### src/rtl/dmem_arbiter_pkg.sv
// Shared types and constants for the data-memory arbiter: FSM state encoding,
// requester ids and the saturating increment used by the optional perf counters.
package dmem_arb_pkg;

  typedef enum logic [1:0] {
    IDLE   = 2'd0,
    ACCESS = 2'd1,
    RESP   = 2'd2
  } state_e;

  localparam logic REQ_CPU = 1'b0;
  localparam logic REQ_EXT = 1'b1;

  localparam int MEM_LAT_MAX = 15;
  localparam int CNT_W       = $clog2(MEM_LAT_MAX + 1);

  function automatic logic [31:0] sat_inc32(input logic [31:0] v);
    return (v == 32'hFFFF_FFFF) ? v : v + 32'd1;
  endfunction

endpackage

### src/rtl/dmem_arbiter_if.sv
// Bus bundle between the two requesters, the arbiter and the data memory.
// The slave modport is the arbiter's view; master is the view of the surrounding system.
interface dmem_arbiter_if #(
  parameter int ADDR_W = 64,
  parameter int DATA_W = 64
);
  logic              cpu_req;
  logic              cpu_we;
  logic [ADDR_W-1:0] cpu_addr;
  logic [DATA_W-1:0] cpu_wdata;
  logic              cpu_ack;
  logic [DATA_W-1:0] cpu_rdata;
  logic              cpu_stall;

  logic              ext_req;
  logic              ext_we;
  logic [ADDR_W-1:0] ext_addr;
  logic [DATA_W-1:0] ext_wdata;
  logic              ext_ack;
  logic [DATA_W-1:0] ext_rdata;

  logic              mem_en;
  logic              mem_we;
  logic [ADDR_W-1:0] mem_addr;
  logic [DATA_W-1:0] mem_wdata;
  logic [DATA_W-1:0] mem_rdata;

  modport slave (
    input  cpu_req, cpu_we, cpu_addr, cpu_wdata,
    output cpu_ack, cpu_rdata, cpu_stall,
    input  ext_req, ext_we, ext_addr, ext_wdata,
    output ext_ack, ext_rdata,
    output mem_en, mem_we, mem_addr, mem_wdata,
    input  mem_rdata
  );

  modport master (
    output cpu_req, cpu_we, cpu_addr, cpu_wdata,
    input  cpu_ack, cpu_rdata, cpu_stall,
    output ext_req, ext_we, ext_addr, ext_wdata,
    input  ext_ack, ext_rdata,
    input  mem_en, mem_we, mem_addr, mem_wdata,
    output mem_rdata
  );
endinterface

### src/rtl/dmem_arbiter_rr_arbiter2.sv
// Two-way round-robin pick: a lone requester always wins, a tie goes to the
// requester that was not granted last.
module rr_arbiter2 (
  input  logic cpu_req_i,
  input  logic ext_req_i,
  input  logic last_grant_i,
  output logic gnt_vld_o,
  output logic gnt_id_o
);
  import dmem_arb_pkg::*;

  always_comb begin
    gnt_vld_o = cpu_req_i | ext_req_i;
    gnt_id_o  = REQ_CPU;
    if (cpu_req_i && ext_req_i) begin
      gnt_id_o = ~last_grant_i;
    end else if (ext_req_i) begin
      gnt_id_o = REQ_EXT;
    end
  end
endmodule

### src/rtl/dmem_arbiter.sv
// Shares one fixed-latency data-memory port between the CPU and an EXT loader port.
// Define DMEM_ARB_PERF_EN to add saturating grant/stall performance counters.
module dmem_arbiter #(
  parameter int ADDR_W  = 64,
  parameter int DATA_W  = 64,
  parameter int MEM_LAT = 2
) (
  input  logic                clk,
  input  logic                rst,
  dmem_arbiter_if.slave       bus
`ifdef DMEM_ARB_PERF_EN
  ,
  output logic [31:0]         perf_cpu_grants,
  output logic [31:0]         perf_ext_grants,
  output logic [31:0]         perf_stall_cycles
`endif
);
  import dmem_arb_pkg::*;

  state_e            state_q, state_d;
  logic [CNT_W-1:0]  cnt_q, cnt_d;
  logic              last_q, last_d;
  logic              gnt_id_q, gnt_id_d;
  logic              we_q, we_d;
  logic [ADDR_W-1:0] addr_q, addr_d;
  logic [DATA_W-1:0] wdata_q, wdata_d;
  logic [DATA_W-1:0] cpu_rdata_q, cpu_rdata_d;
  logic [DATA_W-1:0] ext_rdata_q, ext_rdata_d;
  logic              pick_vld, pick_id;
  logic              cpu_stall;

  rr_arbiter2 u_rr (
    .cpu_req_i    (bus.cpu_req),
    .ext_req_i    (bus.ext_req),
    .last_grant_i (last_q),
    .gnt_vld_o    (pick_vld),
    .gnt_id_o     (pick_id)
  );

  always_comb begin
    state_d     = state_q;
    cnt_d       = cnt_q;
    last_d      = last_q;
    gnt_id_d    = gnt_id_q;
    we_d        = we_q;
    addr_d      = addr_q;
    wdata_d     = wdata_q;
    cpu_rdata_d = cpu_rdata_q;
    ext_rdata_d = ext_rdata_q;
    unique case (state_q)
      IDLE: begin
        if (pick_vld) begin
          gnt_id_d = pick_id;
          last_d   = pick_id;
          we_d     = (pick_id == REQ_EXT) ? bus.ext_we    : bus.cpu_we;
          addr_d   = (pick_id == REQ_EXT) ? bus.ext_addr  : bus.cpu_addr;
          wdata_d  = (pick_id == REQ_EXT) ? bus.ext_wdata : bus.cpu_wdata;
          cnt_d    = CNT_W'(MEM_LAT - 1);
          state_d  = ACCESS;
        end
      end
      ACCESS: begin
        // Memory data is valid on the last access cycle; stores keep the old rdata.
        if (cnt_q == '0) begin
          if (!we_q && gnt_id_q == REQ_CPU) cpu_rdata_d = bus.mem_rdata;
          if (!we_q && gnt_id_q == REQ_EXT) ext_rdata_d = bus.mem_rdata;
          state_d = RESP;
        end else begin
          cnt_d = cnt_q - CNT_W'(1);
        end
      end
      RESP:    state_d = IDLE;
      default: state_d = IDLE;
    endcase
  end

  always_ff @(posedge clk or negedge rst) begin
    if (!rst) begin
      state_q     <= IDLE;
      cnt_q       <= '0;
      last_q      <= REQ_EXT;
      gnt_id_q    <= REQ_CPU;
      we_q        <= 1'b0;
      addr_q      <= '0;
      wdata_q     <= '0;
      cpu_rdata_q <= '0;
      ext_rdata_q <= '0;
    end else begin
      state_q     <= state_d;
      cnt_q       <= cnt_d;
      last_q      <= last_d;
      gnt_id_q    <= gnt_id_d;
      we_q        <= we_d;
      addr_q      <= addr_d;
      wdata_q     <= wdata_d;
      cpu_rdata_q <= cpu_rdata_d;
      ext_rdata_q <= ext_rdata_d;
    end
  end

  // Strobes decode straight from the state register so reset drops them asynchronously.
  assign bus.mem_en    = (state_q == ACCESS);
  assign bus.mem_we    = (state_q == ACCESS) & we_q;
  assign bus.mem_addr  = addr_q;
  assign bus.mem_wdata = wdata_q;
  assign bus.cpu_ack   = (state_q == RESP) & (gnt_id_q == REQ_CPU);
  assign bus.ext_ack   = (state_q == RESP) & (gnt_id_q == REQ_EXT);
  assign bus.cpu_rdata = cpu_rdata_q;
  assign bus.ext_rdata = ext_rdata_q;
  assign cpu_stall     = bus.cpu_req & ~bus.cpu_ack;
  assign bus.cpu_stall = cpu_stall;

`ifdef DMEM_ARB_PERF_EN
  logic        grant;
  logic [31:0] cpu_grants_q, ext_grants_q, stall_cycles_q;

  assign grant = (state_q == IDLE) & pick_vld;

  always_ff @(posedge clk or negedge rst) begin
    if (!rst) begin
      cpu_grants_q   <= '0;
      ext_grants_q   <= '0;
      stall_cycles_q <= '0;
    end else begin
      if (grant && pick_id == REQ_CPU) cpu_grants_q <= sat_inc32(cpu_grants_q);
      if (grant && pick_id == REQ_EXT) ext_grants_q <= sat_inc32(ext_grants_q);
      if (cpu_stall) stall_cycles_q <= sat_inc32(stall_cycles_q);
    end
  end

  assign perf_cpu_grants   = cpu_grants_q;
  assign perf_ext_grants   = ext_grants_q;
  assign perf_stall_cycles = stall_cycles_q;
`endif

endmodule

### src/flat_wrapper.sv
// flat-port wrapper written by rule: the top's interface ports become plain ports
module dmem_arbiter_flat import dmem_arb_pkg::*;
#(
  parameter int ADDR_W  = 64,
  parameter int DATA_W  = 64,
  parameter int MEM_LAT = 2
)
  (clk, rst, bus_cpu_req, bus_cpu_we, bus_cpu_addr, bus_cpu_wdata, bus_cpu_ack, bus_cpu_rdata, bus_cpu_stall, bus_ext_req, bus_ext_we, bus_ext_addr, bus_ext_wdata, bus_ext_ack, bus_ext_rdata, bus_mem_en, bus_mem_we, bus_mem_addr, bus_mem_wdata, bus_mem_rdata);
  dmem_arbiter_if #(.ADDR_W(ADDR_W), .DATA_W(DATA_W)) bus_i ();
  input  logic clk;
  input  logic rst;
  input wire logic [$bits(bus_i.cpu_req)-1:0] bus_cpu_req;
  input wire logic [$bits(bus_i.cpu_we)-1:0] bus_cpu_we;
  input wire logic [$bits(bus_i.cpu_addr)-1:0] bus_cpu_addr;
  input wire logic [$bits(bus_i.cpu_wdata)-1:0] bus_cpu_wdata;
  output wire logic [$bits(bus_i.cpu_ack)-1:0] bus_cpu_ack;
  output wire logic [$bits(bus_i.cpu_rdata)-1:0] bus_cpu_rdata;
  output wire logic [$bits(bus_i.cpu_stall)-1:0] bus_cpu_stall;
  input wire logic [$bits(bus_i.ext_req)-1:0] bus_ext_req;
  input wire logic [$bits(bus_i.ext_we)-1:0] bus_ext_we;
  input wire logic [$bits(bus_i.ext_addr)-1:0] bus_ext_addr;
  input wire logic [$bits(bus_i.ext_wdata)-1:0] bus_ext_wdata;
  output wire logic [$bits(bus_i.ext_ack)-1:0] bus_ext_ack;
  output wire logic [$bits(bus_i.ext_rdata)-1:0] bus_ext_rdata;
  output wire logic [$bits(bus_i.mem_en)-1:0] bus_mem_en;
  output wire logic [$bits(bus_i.mem_we)-1:0] bus_mem_we;
  output wire logic [$bits(bus_i.mem_addr)-1:0] bus_mem_addr;
  output wire logic [$bits(bus_i.mem_wdata)-1:0] bus_mem_wdata;
  input wire logic [$bits(bus_i.mem_rdata)-1:0] bus_mem_rdata;
  assign bus_i.cpu_req = bus_cpu_req;
  assign bus_i.cpu_we = bus_cpu_we;
  assign bus_i.cpu_addr = bus_cpu_addr;
  assign bus_i.cpu_wdata = bus_cpu_wdata;
  assign bus_cpu_ack = bus_i.cpu_ack;
  assign bus_cpu_rdata = bus_i.cpu_rdata;
  assign bus_cpu_stall = bus_i.cpu_stall;
  assign bus_i.ext_req = bus_ext_req;
  assign bus_i.ext_we = bus_ext_we;
  assign bus_i.ext_addr = bus_ext_addr;
  assign bus_i.ext_wdata = bus_ext_wdata;
  assign bus_ext_ack = bus_i.ext_ack;
  assign bus_ext_rdata = bus_i.ext_rdata;
  assign bus_mem_en = bus_i.mem_en;
  assign bus_mem_we = bus_i.mem_we;
  assign bus_mem_addr = bus_i.mem_addr;
  assign bus_mem_wdata = bus_i.mem_wdata;
  assign bus_i.mem_rdata = bus_mem_rdata;
  dmem_arbiter #(.ADDR_W(ADDR_W), .DATA_W(DATA_W), .MEM_LAT(MEM_LAT)) u_core (.clk(clk), .rst(rst), .bus(bus_i));
endmodule
### config.mk
export PLATFORM = ihp-sg13g2
export DESIGN_NAME = dmem_arbiter_flat
export DESIGN_NICKNAME = d
export VERILOG_FILES = /design/src/rtl/dmem_arbiter_pkg.sv /design/src/rtl/dmem_arbiter_if.sv /design/src/rtl/dmem_arbiter_rr_arbiter2.sv /design/src/rtl/dmem_arbiter.sv /design/src/flat_wrapper.sv
export SDC_FILE = /design/constraint.sdc
export NUM_CORES = 1
export LEC_CHECK = 0
export ABC_AREA = 1
export CAP_MARGIN = 20
export CORE_MARGIN = 25
export CORE_UTILIZATION = 45
export DETAILED_ROUTE_END_ITERATION = 8
export DONT_BUFFER_PORTS = 1
export PLACE_DENSITY = 0.67
export SLEW_MARGIN = 20
export SYNTH_ARGS = -nofsm -noshare
export SYNTH_HDL_FRONTEND = slang
export SYNTH_SLANG_ARGS = --single-unit
### constraint.sdc
create_clock -name clk -period 1 [get_ports clk]
set_clock_uncertainty 0.1 [all_clocks]
set_input_delay 0.1 -clock clk [delete_from_list [all_inputs] [get_ports clk]]
set_output_delay 0.1 -clock clk [all_outputs]
set_load 0.05 [all_outputs]
==> key figures, run 1 <==
Outcome
  • Status: finished, violations left
  • Failing checks: negative hold slack, negative setup slack

Logic synthesis
  • Synth unique cells: 19
  • Seq/Total Area, Yosys: 0.609
  • Synth warn: 1
  • Ranking of synthesized cells by area: dfrbpq_1 (61%), nand2_1 (22%), nand3_1 (11%)
  • Gate Count Post-Synth: about 1300
  • Synthesized area: about 21000 µm²
  • Syn nets: approximately 1600
  • Largest area contributor in the netlist: dfrbpq_1
  • Top cell type's share of synthesized area: 0.609
  • Syn Area/Cell: about 16 µm²
  • Synth Register Bits: between 200 and 300

Cells and area
  • Non-Filler Instances: 2100
  • Nets@finish: approximately 2400
  • Ratio of cells with drive above 1 in the final layout: 0.301
  • Area grow syn2layout: 75.9%
  • # diodes: 0
  • Most frequent cells in the layout: nand2_1 (366), dlygate4sd3_1 (322), nand2_2 (289), nand3_1 (262), dfrbpq_1 (259)
  • Post-Route Utilization: 0.802
  • Post-route cell area: roughly 38000 µm²
  • Commonest non-fill, non-tap cell in the layout: nand2_1

Power
  • Max VDD drop: just over 30 mV
  • Pwr per Cell Area: approximately 1800 nW/µm²
  • P_leak: about 1100 nW
  • Design Power: 67.5 mW

Placement
  • Hpwl dp: ~52000 µm
  • # port buffers: 0
  • Placed insts: 1677
  • Routability cong.: roughly 0.68
  • Cell Area, Placed: roughly 25000 µm²

Die
  • I/O Pins: about 590
  • Tapcells: 0
  • Die W: between 200 and 300 µm
  • Die span in y: roughly 270 µm
  • Initial core utilization: 0.456
  • Site Rows: 57
  • DIE AREA: roughly 72000 µm²
  • Core area: between 40000 and 50000 µm²

Hold path
  • HP Class: in -> async

Setup path
  • Reg2Reg Launch Point: u_core.state_q[0]
  • Worst reg2reg setup slack: -0.28 ns
  • Buf/Inv on CP: 4
  • Worst r2r dst: u_core.bus.mem_addr[37]
  • Reg2Reg Depth: 8
  • Startpoint Class: register
  • Crit path depth: 8
  • CP Data Required Time: 1.07 ns
  • Crit path to: u_core.bus.mem_addr[37]
  • Max stage delay on crit path: 0.20 ns
  • CP endpoint kind: register
  • Worst Setup SP: u_core.state_q[0]
  • Kind of critical path: reg -> reg
  • Worst Path Max Fanout: 8
  • Critical path cell sequence: nor2_2 > buf_1 > and2_2 > buf_16 > buf_1 > buf_1 > nand2_1 > nand3_1
  • CP top delay family: simple AND/OR/NAND/NOR gates
  • Crit path top cell by count: buf_1
  • Slowest-stage cell, CP: dfrbpq_2
  • Worst path arrival time: between 1 and 1.5 ns

CTS
  • CTS max path bufs: 3
  • TritonCTS Buffers: 43
  • CTS tree: built
  • H-tree depth: 3
  • Clk sinks: roughly 270
  • Clock-pin slew on the worst setup and hold paths: ~0.030 ns
  • Root Buffer: buf_8
  • Latest clock arrival within the worst-skew pair: 0.31 ns

Routing
  • WL/cell: roughly 47 µm
  • Via density: between 7 and 8
  • Vias after detailed routing: about 15000
  • DR DRC count: 0
  • Final Routed Wirelength: between 90000 and 100000 µm
  • First-pass DRT Iterations: 5
  • Initial DRC Count: roughly 1800
  • Antenna Violating Nets Remaining: 0

STA
  • Min Tclk post-route: 1.28 ns
  • FMAX: just under 800 MHz
  • Relative slew margins: 0.837
  • Final slew viol count: 0
  • RSZ-0062 raised after global routing: true
  • Fin Hold WS: -0.165 ns
  • Final hold vios: 21
  • Final Setup Violations: between 200 and 300
  • Fin crit share: 1.28
  • Pins over their fanout limit: 0
  • Least-Margin Pin Slew: between 0.4 and 0.5 ns
  • Fin worst setup slack: -0.278 ns

Global route
  • Total grt overflow: 0
  • Total global-route track usage: 0.154
  • Antenna violations before repair: 0
  • Vias in the first global route: around 14000
  • First-pass GRT wire length: 124000 µm
  • Largest net degree at the start of global routing: ~270

Job
  • Number of max-cap violations: 0
## metrics by stage
| stage | setup slack, ns | TNS [ns] |
|---|---|---|
| 2_1_floorplan | -0.0468 | -5.45 |
| 3_3_place_gp | -0.143 | -21.41 |
| 6_report | -0.278 | -45.75 |
| 4_1_cts | -0.150 | -25.30 |
| 3_5_place_dp | -0.386 | -34.44 |
| 5_1_grt | -0.380 | -64.03 |
## worst reg2reg max path, delay by kind of cell, from the launching register on
family / cells / stage delay (ns)
buf+inv: 4 / 0.37
flops: 1 / 0.20
simple gates: 4 / 0.47
## metal layers
| metal | track usage | routed length, µm |
|---|---|---|
| Metal3 | 0.234 | 40900 |
| Metal4 | 0.0181 | 11600 |
| Metal5 | 0.000381 | 470 |
| Metal2 | 0.380 | 46000 |
## cell families (layout without fill, tap and decap cells)
family                    Yosys count  in the layout  synth area share
and+or+nand+nor                   933            933             0.341
xor gates and xnor gates            1              1          0.000681
AOI/OAI and AO/OA                   6              6           0.00255
buffers and inverters              96            895            0.0465
DFF                               265            265             0.609
## synth_stat cells (all sizes together)
master  instances
nand4           3
o21ai           2
nand2         655
nor2b           1
nor3            3
dfrbpq        265
buf            88
inv             8
a21oi           4
nor2            8
nand3         262
xor2            1
and2            1
## flip-flops by register name, indices dropped and copies added, names as in the netlist
name                  count
u_core.bus.cpu_rdata     64
u_core.bus.ext_rdata     64
u_core.bus.mem_addr      64
u_core.bus.mem_wdata     64
u_core.cnt_q              4
u_core.state_q            2
u_core.gnt_id_q           1
u_core.last_q             1
u_core.we_q               1
## how the worst min path moves through the flow
stage / startpoint / end / slack [ns] / cells past startpoint
after floorplan: rst / u_core.bus.cpu_rdata[0] / 0.1 / 0
after global placement: bus_mem_rdata[16] / u_core.bus.cpu_rdata[16] / 0.11 / 2
after detailed placement: bus_mem_rdata[20] / u_core.bus.cpu_rdata[20] / 0.11 / 2
after CTS: bus_mem_rdata[51] / u_core.bus.ext_rdata[51] / -0.21 / 2
after global routing: rst / u_core.bus.mem_addr[34] / -0.08 / 0
final: rst / u_core.bus.mem_addr[38] / -0.16 / 0
## timing repair
item | 4_1_cts | 5_1_grt
setup buffers | 31 | 26
endpoints found under the setup margin | 267 | 336
endpoints found under the hold margin | 314 | 33
resized for setup | 384 | 285
pin swaps | 116 | 109
hold buffers | 321 | 1
## layout make-up
class	instances	area, µm²
Timing Repair Buffer	836	13900
Sequential cell	265	13000
Fill cell	1337	9240
Multi-Input combinational cell	940	8440
Clock buffer	50	2070
Inverter	8	54.4
Clock inverter	1	5.44
## report_power, final
part,internal (mW),switching [mW],total (mW)
clock network,6.60,3.56,10.2
registers,21.8,2.85,24.6
logic,13.0,19.8,32.8
Power figures use the tool's default switching activity.
==> inputs of run 2 (changes only) <==
- CORE_UTILIZATION: 45 -> 32
- PLACE_DENSITY: 0.67 -> 0.51
==> key figures, run 2 (synthesis gave the netlist of run 1 again) <==
Power
  • Pwr per Cell Area: 1730 nW/µm² (was 1800 nW/µm²)
  • Flop pwr share: 0.377 (was 0.364)
  • Sw Pwr: 23.6 mW (was 26.2 mW)
  • P_leak: 2230 nW (was 1130 nW)
  • Net Sw Frac: 0.370 (was 0.388)
  • Design Power: 63.8 mW (was 67.5 mW)
  • Combinational fraction of design power: 0.466 (was 0.485)
  • Max VDD drop: 62.4 mV (was 30.7 mV)
  • Clk pwr share: 0.157 (was 0.150)
  • Internal: 40.2 mW (was 41.4 mW)

Setup path
  • Worst path arrival time: 1.31 ns (was 1.35 ns)
  • Worst Path Max Fanout: 6 (was 8)
  • Reg2Reg Depth: 10 (was 8)
  • CP endpoint kind: register (unchanged)
  • CP Data Required Time: 1.08 ns (was 1.07 ns)
  • Kind of critical path: reg -> reg (unchanged)
  • Startpoint Class: register (unchanged)
  • Worst r2r dst: u_core.bus.mem_addr[58] (was u_core.bus.mem_addr[37])
  • Worst reg2reg setup slack: -0.24 ns (was -0.28 ns)
  • Reg2Reg Launch Point: u_core.state_q[0] (unchanged)

Die
  • DIE AREA: 94900 µm² (was 71600 µm²)
  • Die W: 308 µm (was 268 µm)
  • Site Rows: 67 (was 57)
  • I/O Pins: 587 (unchanged)
  • Core area: 65200 µm² (was 46700 µm²)
  • Die span in y: 308 µm (was 268 µm)
  • Tapcells: 0 (unchanged)
  • Initial core utilization: 0.327 (was 0.456)

Placement
  • Worst slack at placement: -0.323 ns (was -0.386 ns)
  • Routability cong.: 0.662 (was 0.685)
  • # port buffers: 0 (unchanged)
  • Placed insts: 1681 (was 1677)
  • Hpwl dp: 54500 µm (was 51600 µm)

STA
  • RSZ-0062 raised after global routing: true (unchanged)
  • Final slew viol count: 0 (unchanged)
  • Min Tclk post-route: 1.24 ns (was 1.28 ns)
  • Fin Hold WS: -0.117 ns (was -0.165 ns)
  • Final hold vios: 39 (was 21)
  • Final Setup Violations: 270 (was 269)
  • Fin crit share: 1.24 (was 1.28)
  • Least-Margin Pin Slew: 0.835 ns (was 0.409 ns)
  • FMAX: 809 MHz (was 782 MHz)
  • Relative slew margins: 0.667 (was 0.837)
  • Pins over their fanout limit: 0 (unchanged)
  • Fin worst setup slack: -0.237 ns (was -0.278 ns)

Routing
  • Routed wl Metal4: 5110 µm (was 11600 µm)
  • Vias after detailed routing: 12969 (was 14839)
  • Final Routed Wirelength: 84400 µm (was 99000 µm)
  • WL Metal2: 40300 µm (was 46000 µm)
  • Antenna Violating Nets Remaining: 0 (unchanged)
  • Via density: 6.19 (was 7.07)
  • Initial DRC Count: 1166 (was 1841)
  • DR DRC count: 0 (unchanged)
  • Metal3 WL: 38800 µm (was 40900 µm)
  • First-pass DRT Iterations: 5 (unchanged)
  • WL/cell: 40.3 µm (was 47.1 µm)

CTS
  • CTS max path bufs: 3 (unchanged)
  • CTS tree: built (unchanged)
  • Latest clock arrival within the worst-skew pair: 0.31 ns (about the same)
  • Clk sinks: 265 (unchanged)
  • Clock-pin slew on the worst setup and hold paths: 0.03 ns (about the same)
  • H-tree depth: 3 (unchanged)
  • TritonCTS Buffers: 43 (unchanged)
  • Root Buffer: buf_8 (unchanged)

Cells and area
  • Area grow syn2layout: 73.1% (was 75.9%)
  • Most frequent cells in the layout: nand2_1 (397), dlygate4sd3_1 (324), buf_1 (317), dfrbpq_1 (264), nand3_1 (262) (was nand2_1 (366), dlygate4sd3_1 (322), nand2_2 (289), nand3_1 (262), dfrbpq_1 (259))
  • Fill count: 3136 (was 1337)
  • Commonest non-fill, non-tap cell in the layout: nand2_1 (unchanged)
  • Nets@finish: 2414 (was 2420)
  • # diodes: 0 (unchanged)
  • Post-Route Utilization: 0.566 (was 0.802)
  • Non-Filler Instances: 2094 (was 2100)
  • Ratio of cells with drive above 1 in the final layout: 0.245 (was 0.301)

Job
  • Number of max-cap violations: 0 (unchanged)

Global route
  • First-pass GRT wire length: 114000 µm (was 124000 µm)
  • Total grt overflow: 0 (unchanged)
  • Total global-route track usage: 0.109 (was 0.154)
  • Antenna violations before repair: 0 (unchanged)
  • Vias in the first global route: 13396 (was 13756)
  • Largest net degree at the start of global routing: 253 (was 266)

Outcome
  • Status: finished, violations left (unchanged)
  • Failing checks: negative hold slack, negative setup slack (unchanged)

Hold path
  • HP Class: in -> async (unchanged)
## run 2: cell types whose count changed in the layout (fill, tap and decap cells not counted)
cell and change:
inv_2 -2, buf_8 +1, nor3_1 +1, dfrbpq_2 -5, inv_1 +2, buf_4 -2
buf_2 -72, buf_16 -8, buf_1 +73, nand2_1 +31, dfrbpq_1 +5, dlygate4sd3_1 +2
nor3_2 -1, nand2_2 -31
## run 2: how the worst max path moves through the flow
stage               cells past startpoint  slack [ns]         startpoint                        to
floorplan                               8       -0.05    u_core.cnt_q[0]  u_core.bus.cpu_rdata[10]
global placement                        8       -0.27  u_core.state_q[1]  u_core.bus.mem_wdata[50]
detailed placement                      8       -0.32    u_core.gnt_id_q   u_core.bus.ext_rdata[6]
CTS                                     6       -0.23  u_core.state_q[1]                bus_mem_we
global route                            9       -0.33  u_core.state_q[0]  u_core.bus.mem_wdata[35]
finish                                 10       -0.24  u_core.state_q[0]   u_core.bus.mem_addr[58]
## run 2: per-stage QoR
step	hold slack (ns)	cell area, µm²	setup TNS (ns)
after floorplan	0.0970	21600	-5.45
after global placement	0.111	24900	-46.43
after detailed placement	0.111	24900	-49.64
after CTS	0.0110	36100	-46.01
after global routing	0.0798	36900	-71.86
final	-0.117	36900	-46.37
## run 2: what timing repair did
item | in CTS | in global routing
resized for setup | 450 | 124
setup endpoints to repair | 273 | 390
endpoints found under the hold margin | 271 | 3
pin swaps | 59 | 69
setup buffers | 36 | 11
hold buffers | 323 | 1
gates cloned | 0 | 0
## run 2: power groups by stage
stage,Clock (mW),Sequential (mW),Combinational [mW]
after detailed placement,0,23.6,22.0
after floorplan,0,31.5,6.33
after global placement,0,23.6,21.8
final,10.0,24.0,29.8
after CTS,10.0,23.7,28.1
after global routing,10.5,24.4,31.3
## run 2: routing by layer
metal,track usage,vias to the layer above,share of wire
Metal4,0.0109,21,0.061
Metal1,-,6001,-
Metal3,0.180,620,0.46
Metal2,0.253,6327,0.48
Metal5,0,-,0.0019
## run 2: cell type report
class | instances | area (µm²) | share of cell area
clock buffers | 50 | 2070 | 0.0561
clock inverters | 1 | 5.44 | 0.000147
inverters | 8 | 50.8 | 0.00138
multi-input cells | 940 | 8320 | 0.226
flip-flops and latches | 265 | 13000 | 0.352
repair buffers | 830 | 13500 | 0.365
## run 2: worst max-delay path, cell delays in order, from the launching register on
cell and delay, ns:
dfrbpq_2 0.19, nor2_2 0.07, o21ai_1 0.07, buf_2 0.09, nor2_2 0.09, buf_8 0.11, buf_16 0.07, buf_8 0.09
buf_16 0.08, nand2_2 0.06, nand3_1 0.07
